`src/rtl/trng_stream_rx.sv`:
```
// Purpose: capture the tinytrng serial stream (bclk/random pins), deserialize MSB-first, health-check, buffer bytes.
// Latency: pin bclk rise to sample event 2-3 clk; a completed byte is visible at the FIFO head one cycle later.
// Backpressure: valid/ready consumer; bytes arriving while the FIFO is full (and not popping) are dropped, setting overflow.
module trng_stream_rx #(
    parameter int FIFO_DEPTH = 4,
    parameter int REP_LIMIT  = 32
) (
    input  logic                          clk,
    input  logic                          resetn,
    input  logic                          random,
    input  logic                          bclk,
    output logic [7:0]                    data,
    output logic                          valid,
    input  logic                          ready,
    output logic [$clog2(FIFO_DEPTH):0]   level,
    output logic                          overflow,
    output logic                          health_fail,
    input  logic                          clear
);

    localparam int AW = $clog2(FIFO_DEPTH);
    localparam int LW = AW + 1;
    localparam logic [7:0]    REP_MAX = 8'(REP_LIMIT);
    localparam logic [LW-1:0] LVL_FULL = LW'(FIFO_DEPTH);

    // pin synchronizers and edge detect
    logic       bclk_s1, bclk_s2, bclk_prev;
    logic       rnd_s1, rnd_s2;
    logic [1:0] settle;

    // deserializer
    logic [2:0] bitcnt;
    logic [6:0] shreg;

    // repetition-count health test
    logic [7:0] run;
    logic [7:0] run_next;
    logic       run_hist;
    logic       last_bit;

    // byte FIFO
    logic [7:0]    mem [FIFO_DEPTH];
    logic [AW-1:0] wr_ptr, rd_ptr;

    logic       sample;
    logic       byte_done;
    logic [7:0] byte_new;
    logic       hf_set;
    logic       full;
    logic       pop;
    logic       push;
    logic       ovf_set;

    // Two-flop synchronizers. bclk_prev is held high until the synchronizer has
    // filled with the real pin value, so a bclk already high at reset release
    // never looks like a rising edge.
    always_ff @(posedge clk) begin
        if (!resetn) begin
            bclk_s1   <= 1'b0;
            bclk_s2   <= 1'b0;
            rnd_s1    <= 1'b0;
            rnd_s2    <= 1'b0;
            bclk_prev <= 1'b1;
            settle    <= 2'd0;
        end else begin
            bclk_s1   <= bclk;
            bclk_s2   <= bclk_s1;
            rnd_s1    <= random;
            rnd_s2    <= rnd_s1;
            bclk_prev <= (settle == 2'd2) ? bclk_s2 : 1'b1;
            if (settle != 2'd2)
                settle <= settle + 2'd1;
        end
    end

    // Sample event, byte completion and run-length bookkeeping for this cycle
    always_comb begin
        sample    = bclk_s2 & ~bclk_prev;
        byte_done = sample && (bitcnt == 3'd7);
        byte_new  = {shreg, rnd_s2};
        run_next  = 8'd1;
        if (run_hist && (rnd_s2 == last_bit))
            run_next = (run == REP_MAX) ? run : run + 8'd1;
        hf_set    = sample && (run_next == REP_MAX);
        full      = (level == LVL_FULL);
        pop       = valid && ready;
        push      = byte_done && !health_fail && !hf_set && (!full || pop);
        ovf_set   = byte_done && !health_fail && !hf_set && full && !pop;
    end

    // Shift register and bit counter keep byte alignment regardless of health state
    always_ff @(posedge clk) begin
        if (!resetn) begin
            bitcnt <= 3'd0;
            shreg  <= 7'd0;
        end else if (sample) begin
            bitcnt <= bitcnt + 3'd1;
            shreg  <= byte_new[6:0];
        end
    end

    // Run counter; clear forgets history so the next bit starts a fresh run
    always_ff @(posedge clk) begin
        if (!resetn) begin
            run      <= 8'd0;
            run_hist <= 1'b0;
            last_bit <= 1'b0;
        end else if (clear) begin
            run      <= 8'd0;
            run_hist <= 1'b0;
        end else if (sample) begin
            run      <= run_next;
            run_hist <= 1'b1;
            last_bit <= rnd_s2;
        end
    end

    // Sticky flags; a set in the same cycle as clear wins
    always_ff @(posedge clk) begin
        if (!resetn) begin
            overflow    <= 1'b0;
            health_fail <= 1'b0;
        end else begin
            overflow    <= ovf_set | (overflow & ~clear);
            health_fail <= hf_set | (health_fail & ~clear);
        end
    end

    // FIFO pointers and occupancy
    always_ff @(posedge clk) begin
        if (!resetn) begin
            wr_ptr <= '0;
            rd_ptr <= '0;
            level  <= '0;
        end else begin
            if (push)
                wr_ptr <= wr_ptr + 1'b1;
            if (pop)
                rd_ptr <= rd_ptr + 1'b1;
            case ({push, pop})
                2'b10:   level <= level + 1'b1;
                2'b01:   level <= level - 1'b1;
                default: level <= level;
            endcase
        end
    end

    // FIFO storage; contents are don't-care until written
    always_ff @(posedge clk) begin
        if (push)
            mem[wr_ptr] <= byte_new;
    end

    // First-word-fall-through head
    always_comb begin
        valid = (level != '0);
        data  = mem[rd_ptr];
    end

endmodule

```
`config.mk`:
```
export PLATFORM = asap7
export DESIGN_NAME = trng_stream_rx
export DESIGN_NICKNAME = d
export VERILOG_FILES = /design/src/rtl/trng_stream_rx.sv
export SDC_FILE = /design/constraint.sdc
export NUM_CORES = 1
export LEC_CHECK = 0
export ABC_AREA = 1
export BUFFER_PORTS_ARGS = -buffer_cell BUFx2_ASAP7_75t_R
export CORE_ASPECT_RATIO = 0.9
export CORE_MARGIN = 1
export CORE_UTILIZATION = 61
export CORNER = TC
export DETAILED_ROUTE_END_ITERATION = 16
export GPL_ROUTABILITY_DRIVEN = 0
export MAX_ROUTING_LAYER = M5
export PLACE_DENSITY = 0.82
export SLEW_MARGIN = 0
export SYNTH_ARGS = -nofsm -noshare
export SYNTH_HDL_FRONTEND = slang
export SYNTH_SLANG_ARGS = --single-unit
export TNS_END_PERCENT = 1
```
`constraint.sdc`:
```
# times in ps, capacitances in fF
create_clock -name clk -period 420 [get_ports clk]
set_input_delay 63 -clock clk [delete_from_list [all_inputs] [get_ports clk]]
set_output_delay 63 -clock clk [all_outputs]
set_load 0.5 [all_outputs]
```
### Yosys cells after proc, flatten, opt, wreduce, memory -nomap -nowiden

Memory sizes are Yosys's and may differ from the RTL's. A register that Yosys moved wholly into a read port is not among the register bits.
Cells that the tools add are included.

* register bits after elaboration: 36
* bits in latches: 0
* memory bits (writable): 32
* memory bits (read-only): 0
* bits of input ports: 6
* output and inout port bits: 14
* logic and storage cells: 67
* memories kept: 1

Memory list
* mem: depth 4, width 8, rd ports 1, clocked after Yosys merged registers in 1, wr ports 1, line 42 `logic [7:0] mem [FIFO_DEPTH];`

* add/sub/neg operators: 7
* multiply operators: 0
* div/mod/pow operators: 0
* order comparisons: 0
* eq/ne operators: 9
* shifts and indexed selects: 0
* multiplexer cells: 7
* bitwise operators: 8
* reduce and logical (&&, ||, !) cells: 19

Operators with widths (number)
* equality test 8 x 6 -> 1 bit, second input constant: 2
* two-way mux 8 bit: 2
* logical AND 1 bit: 9
* adder 8 x 1 -> 8 bit, second input constant: 1
* adder 2 x 1 -> 2 bit, second input constant: 3
* adder 3 x 1 -> 3 bit, second input constant: 2
* equality test 3 bit, second input constant: 2
* one-hot mux 3 bit (2 select lines): 1
* equality test 2 bit, second input constant: 2
* zero test 1 bit: 4
* two-way mux 2 bit: 2
* AND reduction 2 bit: 2
* AND 1 bit: 3
* NOT 1 bit: 3
* nonzero test 3 bit: 1
* subtractor 3 x 1 -> 3 bit, second input constant: 1
* equality test 2 x 1 -> 1 bit, second input constant: 1
* two-way mux 1 bit: 2
* inequality test 2 bit, second input constant: 1
* OR 1 bit: 2
* nonzero test 2 bit: 1
* OR reduction 2 bit: 1
* equality test 1 bit: 1
* logical OR 1 bit: 1

### Logic depth before layout (Yosys ltp)

Gate-level depths: netlist of the first run.

* word-level depth: 10
* depth in mapped cells: 14
* mapped depth without buffers: 13

### Worst setup path after synthesis of the first run

Ideal clock, no wire load.

* path type: register to register
* start point: register run[1]
* end point: register wr_ptr[1]
* library setup time: 20.2 ps
* data arrival time: 337.9 ps
* data required time: 399.8 ps
* path slack: 61.9 ps
* stages on the path, launching flop included: 12
* buffers on the path: 0
* period minus slack after synthesis: 358.1 ps
* cells stage by stage: DFFHQNx1 NOR2x2 NAND3x2 NOR2x2 INVx2 AOI21x1 AOI21x1 AOI21x1 NAND2x2 NOR2x2 NAND2x2 AND3x2

* cells in the longest elaborated chain, start to end: 8
* elaborated cells between the ends (all ways): 9
* those cells by class: add/sub (1); eq/ne (2); mux (2); reduce/logical (4)

Ends and longest elaborated chain
* from (decl): line 36 `logic [7:0] run;`
* from (signal assigned): line 112 `run <= run_next;`
* adder 8 x 1 -> 8 bit / equality test 8 x 6 -> 1 bit (equally long branches): line 83 `run_next = (run == REP_MAX) ? run : run + 8'd1;`
* two-way mux 8 bit (*): line 83
* two-way mux 8 bit (*): line 82 `if (run_hist && (rnd_s2 == last_bit))`
* equality test 8 x 6 -> 1 bit (*): line 84 `hf_set = sample && (run_next == REP_MAX);`
* logical AND 1 bit (*): line 84
* zero test 1 bit (*): line 87 `push = byte_done && !health_fail && !hf_set && (!full || pop);`
* logical AND 1 bit (*) (2 in series): line 87
* to (signal assigned): line 137 `wr_ptr <= wr_ptr + 1'b1;`
* to (decl): line 43 `logic [AW-1:0] wr_ptr, rd_ptr;`

Mark *: on every way between the ends. The rest lies on a longest branch, timed or not.
A chain may end at the register's enable or synchronous reset.

### Worst setup path in the final report of the first run

* start point: register run[1]
* end point: memory mem[3][0]

* cells in the longest elaborated chain, start to end: 10
* elaborated cells between the ends (all ways): 11
* those cells by class: add/sub (1); eq/ne (2); mux (4); reduce/logical (4)

Ends and longest elaborated chain
* adder 8 x 1 -> 8 bit / equality test 8 x 6 -> 1 bit (equally long branches): line 83
* two-way mux 8 bit (*): line 83
* two-way mux 8 bit (*): line 82
* equality test 8 x 6 -> 1 bit (*): line 84
* logical AND 1 bit (*): line 84
* zero test 1 bit (*): line 87
* logical AND 1 bit (*) (2 in series): line 87
* two-way mux 1 bit (*): line 150 `if (push)`
* two-way mux 1 bit (implied by the code) (*): line 151 `mem[wr_ptr] <= byte_new;`
* to (decl): line 42

Marked as above.

==> results.yml, run 1 <==
grt:
  grt_remaining_overflow: 0
  grt_pass1_wl_mm: 1.35
  grt_max_degree: 23
  grt_pass1_vias: 3002
  grt_usage: 0.111
synth:
  syn-num-nets: 394
  syn_inst: 388
  ys.warnings.count: 1
  seq_area_frac_synth: 0.402
  synth-seq-cells: 70
  ys_types: 29
  synth_area_per_cell_um2: 0.131
  netlist_area_um2: 50.8
clocking:
  cts_buffer_depth: 2
  root_buffer: "BUFx2"
  ctsHoldBuffers: 0
  cts.sinks: 70
  clk_latency_ps: 62
  clkSlewWorstSetupHoldPaths_ps: 33
  cts_tree: "built"
  cts_setup_buffers: 0
  cts.repair.resized: 0
  htreeDepth: 3
  cts_buffers: 9
outcome:
  status: "completed"
critical_path:
  critPathLaunchType: "register"
  worst_ep_required_time_ps: 466
  rrSetupSlack_ps: 25
  worstPathMaxFanout: 12
  crit_arrival_ps: 441
  endpoint_kind: "register"
  crit_type: "reg2reg"
placed_design:
  place_inst: 460
  hpwl_um: 630
  dpl_cell_area_um2: 53.0
  portBuffers: 19
routing:
  postRouteWirelength_um: 806
  wl_per_cell_um: 1.70
  drtIter0Drc: 57
  num_vias: 3212
  postRouteAntennaNets: 0
  drc: 0
  drt_pass1_iterations: 3
  viasPerCell: 6.76
hold_path:
  hp-class: "in2reg"
final_layout:
  fin_nets: 415
  area_growth_pct: 7.27
  multi_input_area_um2: 26.5
  seq_area_um2: 20.4
  n_antenna_cell: 0
  nFillCells: 417
  final_cell_area_um2: 54.5
  drive_gt1_frac: 0.232
  stdcell_count: 475
sta:
  relSlewSlack: 0.638
  timing.final.crit_share: 0.941
  hold_violations: 0
  worst_clock_skew_ps: 6.11
  fmax_mhz: 2530
  slew_viol_final: 0
  setup_violations: 0
  worstMarginPinSlew_ps: 116
  rsz0062_at_grt: "no"
  tns_ps: 0
  finalCriticalPeriod_ps: 395
die:
  pin_count: 20
  die_area_um2: 124
  rows: 31
  coreArea_um2: 80.0
  start_util: 0.635
  die_width_um: 11.6
  die_y_um: 10.7
power:
  irDropWorstVdd_v: 0.00202
  p_total_mw: 0.329
  power_density_nw_per_um2: 6040
  p_leak_nw: 53.3
job:
  max_cap_violations: 0
worst max-delay path: stages, from the launching register on:
cell and delay, ps:
DFFHQNx1 81, NOR2x2 37, NAND3x2 38, NOR2x2 21, INVx2 15, AOI21x1 14
AOI21x1 21, AOI21x1 24, NAND2x2 21, NOR2x2 30, BUFx3 36, AO21x1 26
OAI21x1 9
sequential cells by signal, indices dropped and copies added, names as in the netlist, 2 cells and up, named ones only:
name	flops
settle	2
rd_ptr	2
run	8
wr_ptr	2
bitcnt	3
level	3
shreg	7
mem	32
cell type report:
cell class              instances  area share
clock buffers                  13      0.0246
clock inverters                 2     0.00268
inverters                      47      0.0399
multi-input cells             254       0.486
flip-flops and latches         70       0.375
well taps                      62      0.0332
repair buffers                 27      0.0383
cells by family after synthesis:
group / after synthesis / share of synthesized area
AO/OA/AOI/OAI: 140 / 0.284
buffers and inverters: 64 / 0.0761
AND/OR/NAND/NOR: 110 / 0.225
flip-flops: 70 / 0.402
XOR/XNOR: 4 / 0.0129
cells in the mapped netlist:
| master | number | area, um^2 |
|---|---|---|
| AND2x2 | 11 | 0.962 |
| AND3x1 | 12 | 1.05 |
| AND3x2 | 1 | 0.102 |
| AO21x1 | 59 | 5.16 |
| AO32x1 | 3 | 0.350 |
| AOI21x1 | 14 | 1.63 |
| BUFx2 | 10 | 0.729 |
| BUFx3 | 1 | 0.0875 |
| BUFx6f | 6 | 0.875 |
| DFFHQNx1 | 70 | 20.4 |
| INVx1 | 42 | 1.84 |
| INVx2 | 3 | 0.175 |
| INVx3 | 1 | 0.0729 |
| INVx4 | 1 | 0.0875 |
| NAND2x1 | 40 | 3.50 |
| NAND2x2 | 5 | 0.729 |
| NAND3x1 | 8 | 1.28 |
| NAND3x2 | 1 | 0.292 |
| NOR2x1 | 15 | 1.31 |
| NOR2x2 | 6 | 0.875 |
| NOR3x1 | 2 | 0.321 |
| NOR3x2 | 1 | 0.292 |
| OA211x2 | 7 | 0.816 |
| OA21x2 | 13 | 1.33 |
| OAI21x1 | 44 | 5.13 |
| OR2x2 | 1 | 0.0875 |
| OR3x1 | 7 | 0.612 |
| XOR2x1 | 1 | 0.175 |
| XOR2x2 | 3 | 0.481 |
final timing paths:
kind                             start        end  cells after the start
worst min register to register  rnd_s1     rnd_s2                      1
worst max-delay path            run[1]  mem[3][0]                     12
worst min-delay path            random     rnd_s1                      2
worst max register to register  run[1]  mem[3][0]                     12
cells in the final DEF (no fill, tap or decap), types with 5 or more instances in the layout:
cell,n
BUFx3,8
AOI21x1,14
BUFx2,29
NAND2x2,5
DFFHQNx1,70
AND3x1,12
OA21x2,13
NAND3x1,8
OAI21x1,44
NAND2x1,40
INVx1,42
OA211x2,7
AO21x1,59
OR3x1,7
AND2x2,11
NOR2x2,6
NOR2x1,15
routing by layer:
metal	GRT usage	vias up	wire length, um
M1	-	1326	-
M6	-	0	0
M4	0.0274	17	68
M2	0.192	1739	323
M3	0.173	130	400
M7	-	-	0
M5	0.0205	0	13
stage by stage:
step / worst slack, ps / hold slack, ps / utilization
after floorplan: 61.9 / 48.9 / -
after detailed placement: 30.1 / 50.0 / 0.662
after CTS: 28.2 / 13.2 / 0.681
after global placement: 35.4 / 49.3 / 0.662
after global routing: 12.1 / 9.38 / 0.681
final: 24.7 / 14.5 / 0.681
report_power, final:
part | total (mW) | internal, mW | switching (mW)
clock | 0.122 | 0.0554 | 0.0667
sequential | 0.199 | 0.197 | 0.00162
combinational | 0.00815 | 0.00313 | 0.00499
total | 0.329 | 0.256 | 0.0733
(Power assumes the default switching activity.)
==> run 2, diff against run 1 <==
- PLACE_DENSITY: 0.82 -> 0.89
==> run 2 against run 1 <==
Effect of this change:
- clock-buffer cell count is 2 higher
- sequential cell count unchanged
- sequential power barely moved
- fmax hardly changed
- routed wire length fell by 0.37%
- die area stayed put
- critical endpoint is now wr_ptr[1]
- critical path type unchanged
- highest routed layer unchanged
- via count grew 1.4%
- design area grew 1.5%
- cell count fell by 0.21%
==> results.yml, run 2 (synthesis gave the netlist of run 1 again) <==
sta:
  rsz0062_at_grt: "no"
  hold_violations: 0
  worstMarginPinSlew_ps: 121
  fmax_mhz: 2530
  timing.final.crit_share: 0.941
  slew_viol_final: 0
  finalCriticalPeriod_ps: 395
  worst_clock_skew_ps: 6.47
  relSlewSlack: 0.623
  setup_violations: 0
  post-route-worst-setup-slack_ps: 24.8
  tns_ps: 0
final_layout:
  mostFrequentLayoutCell: "DFFHQNx1"
  final_cell_area_um2: 55.3
  n_antenna_cell: 0
  seq_area_um2: 20.4
  top_regs: "mem x32, run x8, shreg x7"
  top_register: "mem"
  fin_nets: 413
  area_growth_pct: 8.87
  drive_gt1_frac: 0.231
  mostFrequentLayoutCells: "DFFHQNx1 (70), AO21x1 (59), OAI21x1 (44)"
  multi_input_area_um2: 26.5
  nFillCells: 394
  largest_register_ffs: 32
routing:
  drc: 0
  postRouteAntennaNets: 0
  drt_pass1_iterations: 4
  postRouteWirelength_um: 803
  viasPerCell: 6.87
  wl_per_cell_um: 1.69
  drtIter0Drc: 83
  num_vias: 3256
critical_path:
  crit_arrival_ps: 446
  rrSetupSlack_ps: 25
  worst_ep_required_time_ps: 471
  critPathLaunchType: "register"
  crit_type: "reg2reg"
  worstPathMaxFanout: 10
  endpoint_kind: "register"
die:
  die_area_um2: 124
  rows: 31
  start_util: 0.635
  die_y_um: 10.7
  coreArea_um2: 80.0
  pin_count: 20
  die_width_um: 11.6
grt:
  grt_max_degree: 24
  grt_usage: 0.112
  grt_remaining_overflow: 0
  grt_pass1_vias: 3012
  grt_pass1_wl_mm: 1.36
power:
  irDropWorstVdd_v: 0.00357
  power_density_nw_per_um2: 7060
  p_leak_nw: 54.7
placed_design:
  dpl_cell_area_um2: 52.8
  place_ws_ps: 32.6
  hpwl_um: 598
  portBuffers: 19
clocking:
  clkSlewWorstSetupHoldPaths_ps: 37
  cts_buffers: 9
  ctsHoldBuffers: 0
  htreeDepth: 3
  root_buffer: "BUFx2"
  cts_setup_buffers: 0
  cts_tree: "built"
  cts.repair.resized: 0
  clk_latency_ps: 66
  cts.sinks: 70
  cts_buffer_depth: 2
job:
  max_cap_violations: 0
hold_path:
  hp-class: "in2reg"
outcome:
  status: "completed"
## run 2: final timing paths
check,start,end,cells past startpoint
worst max-delay path,run[1],wr_ptr[1],11
worst min-delay path,random,rnd_s1,2
worst max register to register,run[1],wr_ptr[1],11
worst min register to register,bclk_s1,bclk_s2,1
## run 2: per-stage QoR
step / power (mW) / instances / hold WS [ps] / utilization
after floorplan: 0.214 / 388 / 48.9 / -
after global placement: 0.215 / 458 / 50.0 / 0.660
after detailed placement: 0.215 / 458 / 50.3 / 0.660
after CTS: 0.391 / 474 / 7.73 / 0.691
after global routing: 0.397 / 474 / 2.79 / 0.691
final: 0.390 / 474 / 9.16 / 0.691
## run 2: layout make-up
class,instances,area share
Multi-Input combinational cell,254,0.479
Sequential cell,70,0.369
Clock buffer,15,0.0435
Inverter,47,0.0393
Timing Repair Buffer,25,0.0346
Tap cell,62,0.0327
Clock inverter,1,0.00132
## run 2: report_power, final
| part | switching (mW) | internal, mW | leakage [nW] |
|---|---|---|---|
| logic | 0.00486 | 0.00295 | 36.1 |
| registers | 0.00161 | 0.197 | 15.1 |
| clock network | 0.0721 | 0.111 | 3.42 |
## run 2: worst max-delay path, cell delays in order, from the launching register on
cell,delay [ps]
DFFHQNx1,81
NOR2x2,37
NAND3x2,37
NOR2x2,22
INVx2,15
AOI21x1,14
AOI21x1,21
AOI21x1,25
NAND2x2,21
NOR2x2,28
NAND2x2,41
AND3x2,34
## run 2: layer usage
| metal | up-vias | global-route usage | wire length (um) |
|---|---|---|---|
| M7 | - | - | 0 |
| M6 | 0 | - | 0 |
| M5 | 0 | 0.0212 | 16 |
| M4 | 18 | 0.0300 | 77 |
| M3 | 146 | 0.166 | 392 |
| M2 | 1769 | 0.201 | 316 |
| M1 | 1323 | - | - |
==> run 3, diff against run 2 <==
- CORE_ASPECT_RATIO: 0.9 -> 1.75
- SLEW_MARGIN: 0 -> 20
==> run 3 against run 2 <==
Effect of this change:
- design area up 1.2%
- utilization is 0.46 points lower
- clock skew down 2.5 ps
- non-clock buffer count unchanged
- worst hold slack gained 7.9 ps
- cell count rose by 5.5%
- via count shrank 0.71%
- die area increased by 1.1%
- sequential share of layout area down 0.42 points
- first-iteration DRC count fell by 42%
- clock-buffer cell count fell by 1
- combinational power grew 2%
==> results.yml, run 3 (synthesis gave the netlist of run 1 again) <==
sta:
  rsz0062_at_grt: "no"
  worstMarginPinSlew_ps: 124
  fmax_mhz: 2570
  tns_ps: 0
  hold_violations: 0
  slew_viol_final: 0
  worst_clock_skew_ps: 3.93
  relSlewSlack: 0.614
  timing.final.crit_share: 0.927
  finalCriticalPeriod_ps: 390
  setup_violations: 0
  hold_ws_ps: 17.1
clocking:
  ctsHoldBuffers: 0
  cts_setup_buffers: 0
  cts_buffers: 9
  htreeDepth: 3
  cts_tree: "built"
  clkSlewWorstSetupHoldPaths_ps: 22
  cts_buffer_depth: 2
  cts.sinks: 70
  root_buffer: "BUFx4"
  clk_latency_ps: 63
  cts.repair.resized: 0
routing:
  postRouteAntennaNets: 0
  wl_per_cell_um: 1.74
  wl_m4_um: 53
  wirelength_m2_um: 262
  drt_pass1_iterations: 3
  drtIter0Drc: 48
  viasPerCell: 6.47
  route.m3.wl_um: 522
  num_vias: 3233
  drc: 0
  postRouteWirelength_um: 870
die:
  pin_count: 20
  die_width_um: 8.90
  start_util: 0.623
  coreArea_um2: 81.5
  die_y_um: 14.1
  die_area_um2: 125
  rows: 44
critical_path:
  rrSetupSlack_ps: 30
  critPathBufInv: 2
  reg2reg_to: "mem[1][7]"
  worstPathMaxFanout: 14
  reg2reg_from: "run[1]"
  path_cells: "NOR2x2 -> NAND3x2 -> NOR2x2 -> INVx2 -> AOI21x1 -> AOI21x1 -> AOI21x1 -> NAND2x2 -> NOR2x2 -> BUFx3 -> AO21x1 -> OAI21x1"
  endpoint_kind: "register"
  endpoint: "mem[1][7]"
  worst_ep_required_time_ps: 470
  critPathTopFamily: "simple AND/OR/NAND/NOR gates"
  setup.worst_path.start: "run[1]"
  r2r_cells: 12
  cp_slowest_cell: "DFFHQNx1"
  cp.depth: 12
  crit_type: "reg2reg"
  critPathLaunchType: "register"
  crit_arrival_ps: 439
  slowest_delay_ps: 76
power:
  power.internal_mw: 0.305
  p_sw_frac: 0.205
  p_clk_frac: 0.460
  p_sw_mw: 0.0786
  irDropWorstVdd_v: 0.00255
  p_total_mw: 0.384
  p_leak_nw: 54.5
  power_frac_seq: 0.519
  power_density_nw_per_um2: 6870
  combPwrFrac: 0.021
job:
  max_cap_violations: 0
final_layout:
  drive_gt1_frac: 0.231
  top_register: "mem"
  largest_register_ffs: 32
  nFillCells: 425
  top_regs: "mem x32, run x8, shreg x7"
  mostFrequentLayoutCells: "DFFHQNx1 (70), AO21x1 (59), OAI21x1 (44)"
  fin_nets: 413
  final_cell_area_um2: 55.9
  area_growth_pct: 10.1
  mostFrequentLayoutCell: "DFFHQNx1"
  seq_area_um2: 20.4
  multi_input_area_um2: 26.5
  n_antenna_cell: 0
grt:
  grt_usage: 0.122
  grt_max_degree: 24
  grt_remaining_overflow: 0
  grt_pass1_wl_mm: 1.44
  grt_pass1_vias: 3292
placed_design:
  portBuffers: 19
  dpl_cell_area_um2: 53.6
  hpwl_um: 653
hold_path:
  hp-class: "in2reg"
outcome:
  status: "completed"
## run 3: how the worst min path moves through the flow
| stage | start | end | slack, ps | cells after the start |
|---|---|---|---|---|
| floorplan | bclk_s1 | bclk_s2 | 49 | 1 |
| global placement | bclk_s1 | bclk_s2 | 49 | 1 |
| detailed placement | rnd_s1 | rnd_s2 | 50 | 1 |
| CTS | bclk | bclk_s1 | 16 | 2 |
| global route | random | rnd_s1 | 13 | 2 |
| finish | bclk | bclk_s1 | 17 | 2 |
## run 3: layer usage
| layer | vias up | global-route usage | part of all wire |
|---|---|---|---|
| M7 | - | - | 0 |
| M2 | 1749 | 0.160 | 0.30 |
| M5 | 0 | 0.0436 | 0.037 |
| M4 | 29 | 0.0197 | 0.061 |
| M6 | 0 | - | 0 |
| M1 | 1323 | - | - |
| M3 | 132 | 0.225 | 0.60 |
## run 3: layout make-up
cell class                      instances  share of cell area
Multi-Input combinational cell        254               0.474
Sequential cell                        70               0.365
Tap cell                               88              0.0459
Clock buffer                           14              0.0391
Inverter                               47              0.0389
Timing Repair Buffer                   25              0.0342
Clock inverter                          2             0.00313
## run 3: power by group through the flow
stage	logic, mW	clock network, mW	registers [mW]
finish	0.00802	0.177	0.199
global route	0.00841	0.184	0.199
CTS	0.00800	0.178	0.199
detailed placement	0.00794	0	0.208
global placement	0.00782	0	0.208
floorplan	0.00704	0	0.207
## run 3: through the flow
stage,instances,utilization,setup WS [ps]
after global placement,484,0.657,34.3
after detailed placement,484,0.657,32.8
after CTS,500,0.686,32.3
after global routing,500,0.686,14.1
after floorplan,388,-,61.9
final,500,0.686,30.5
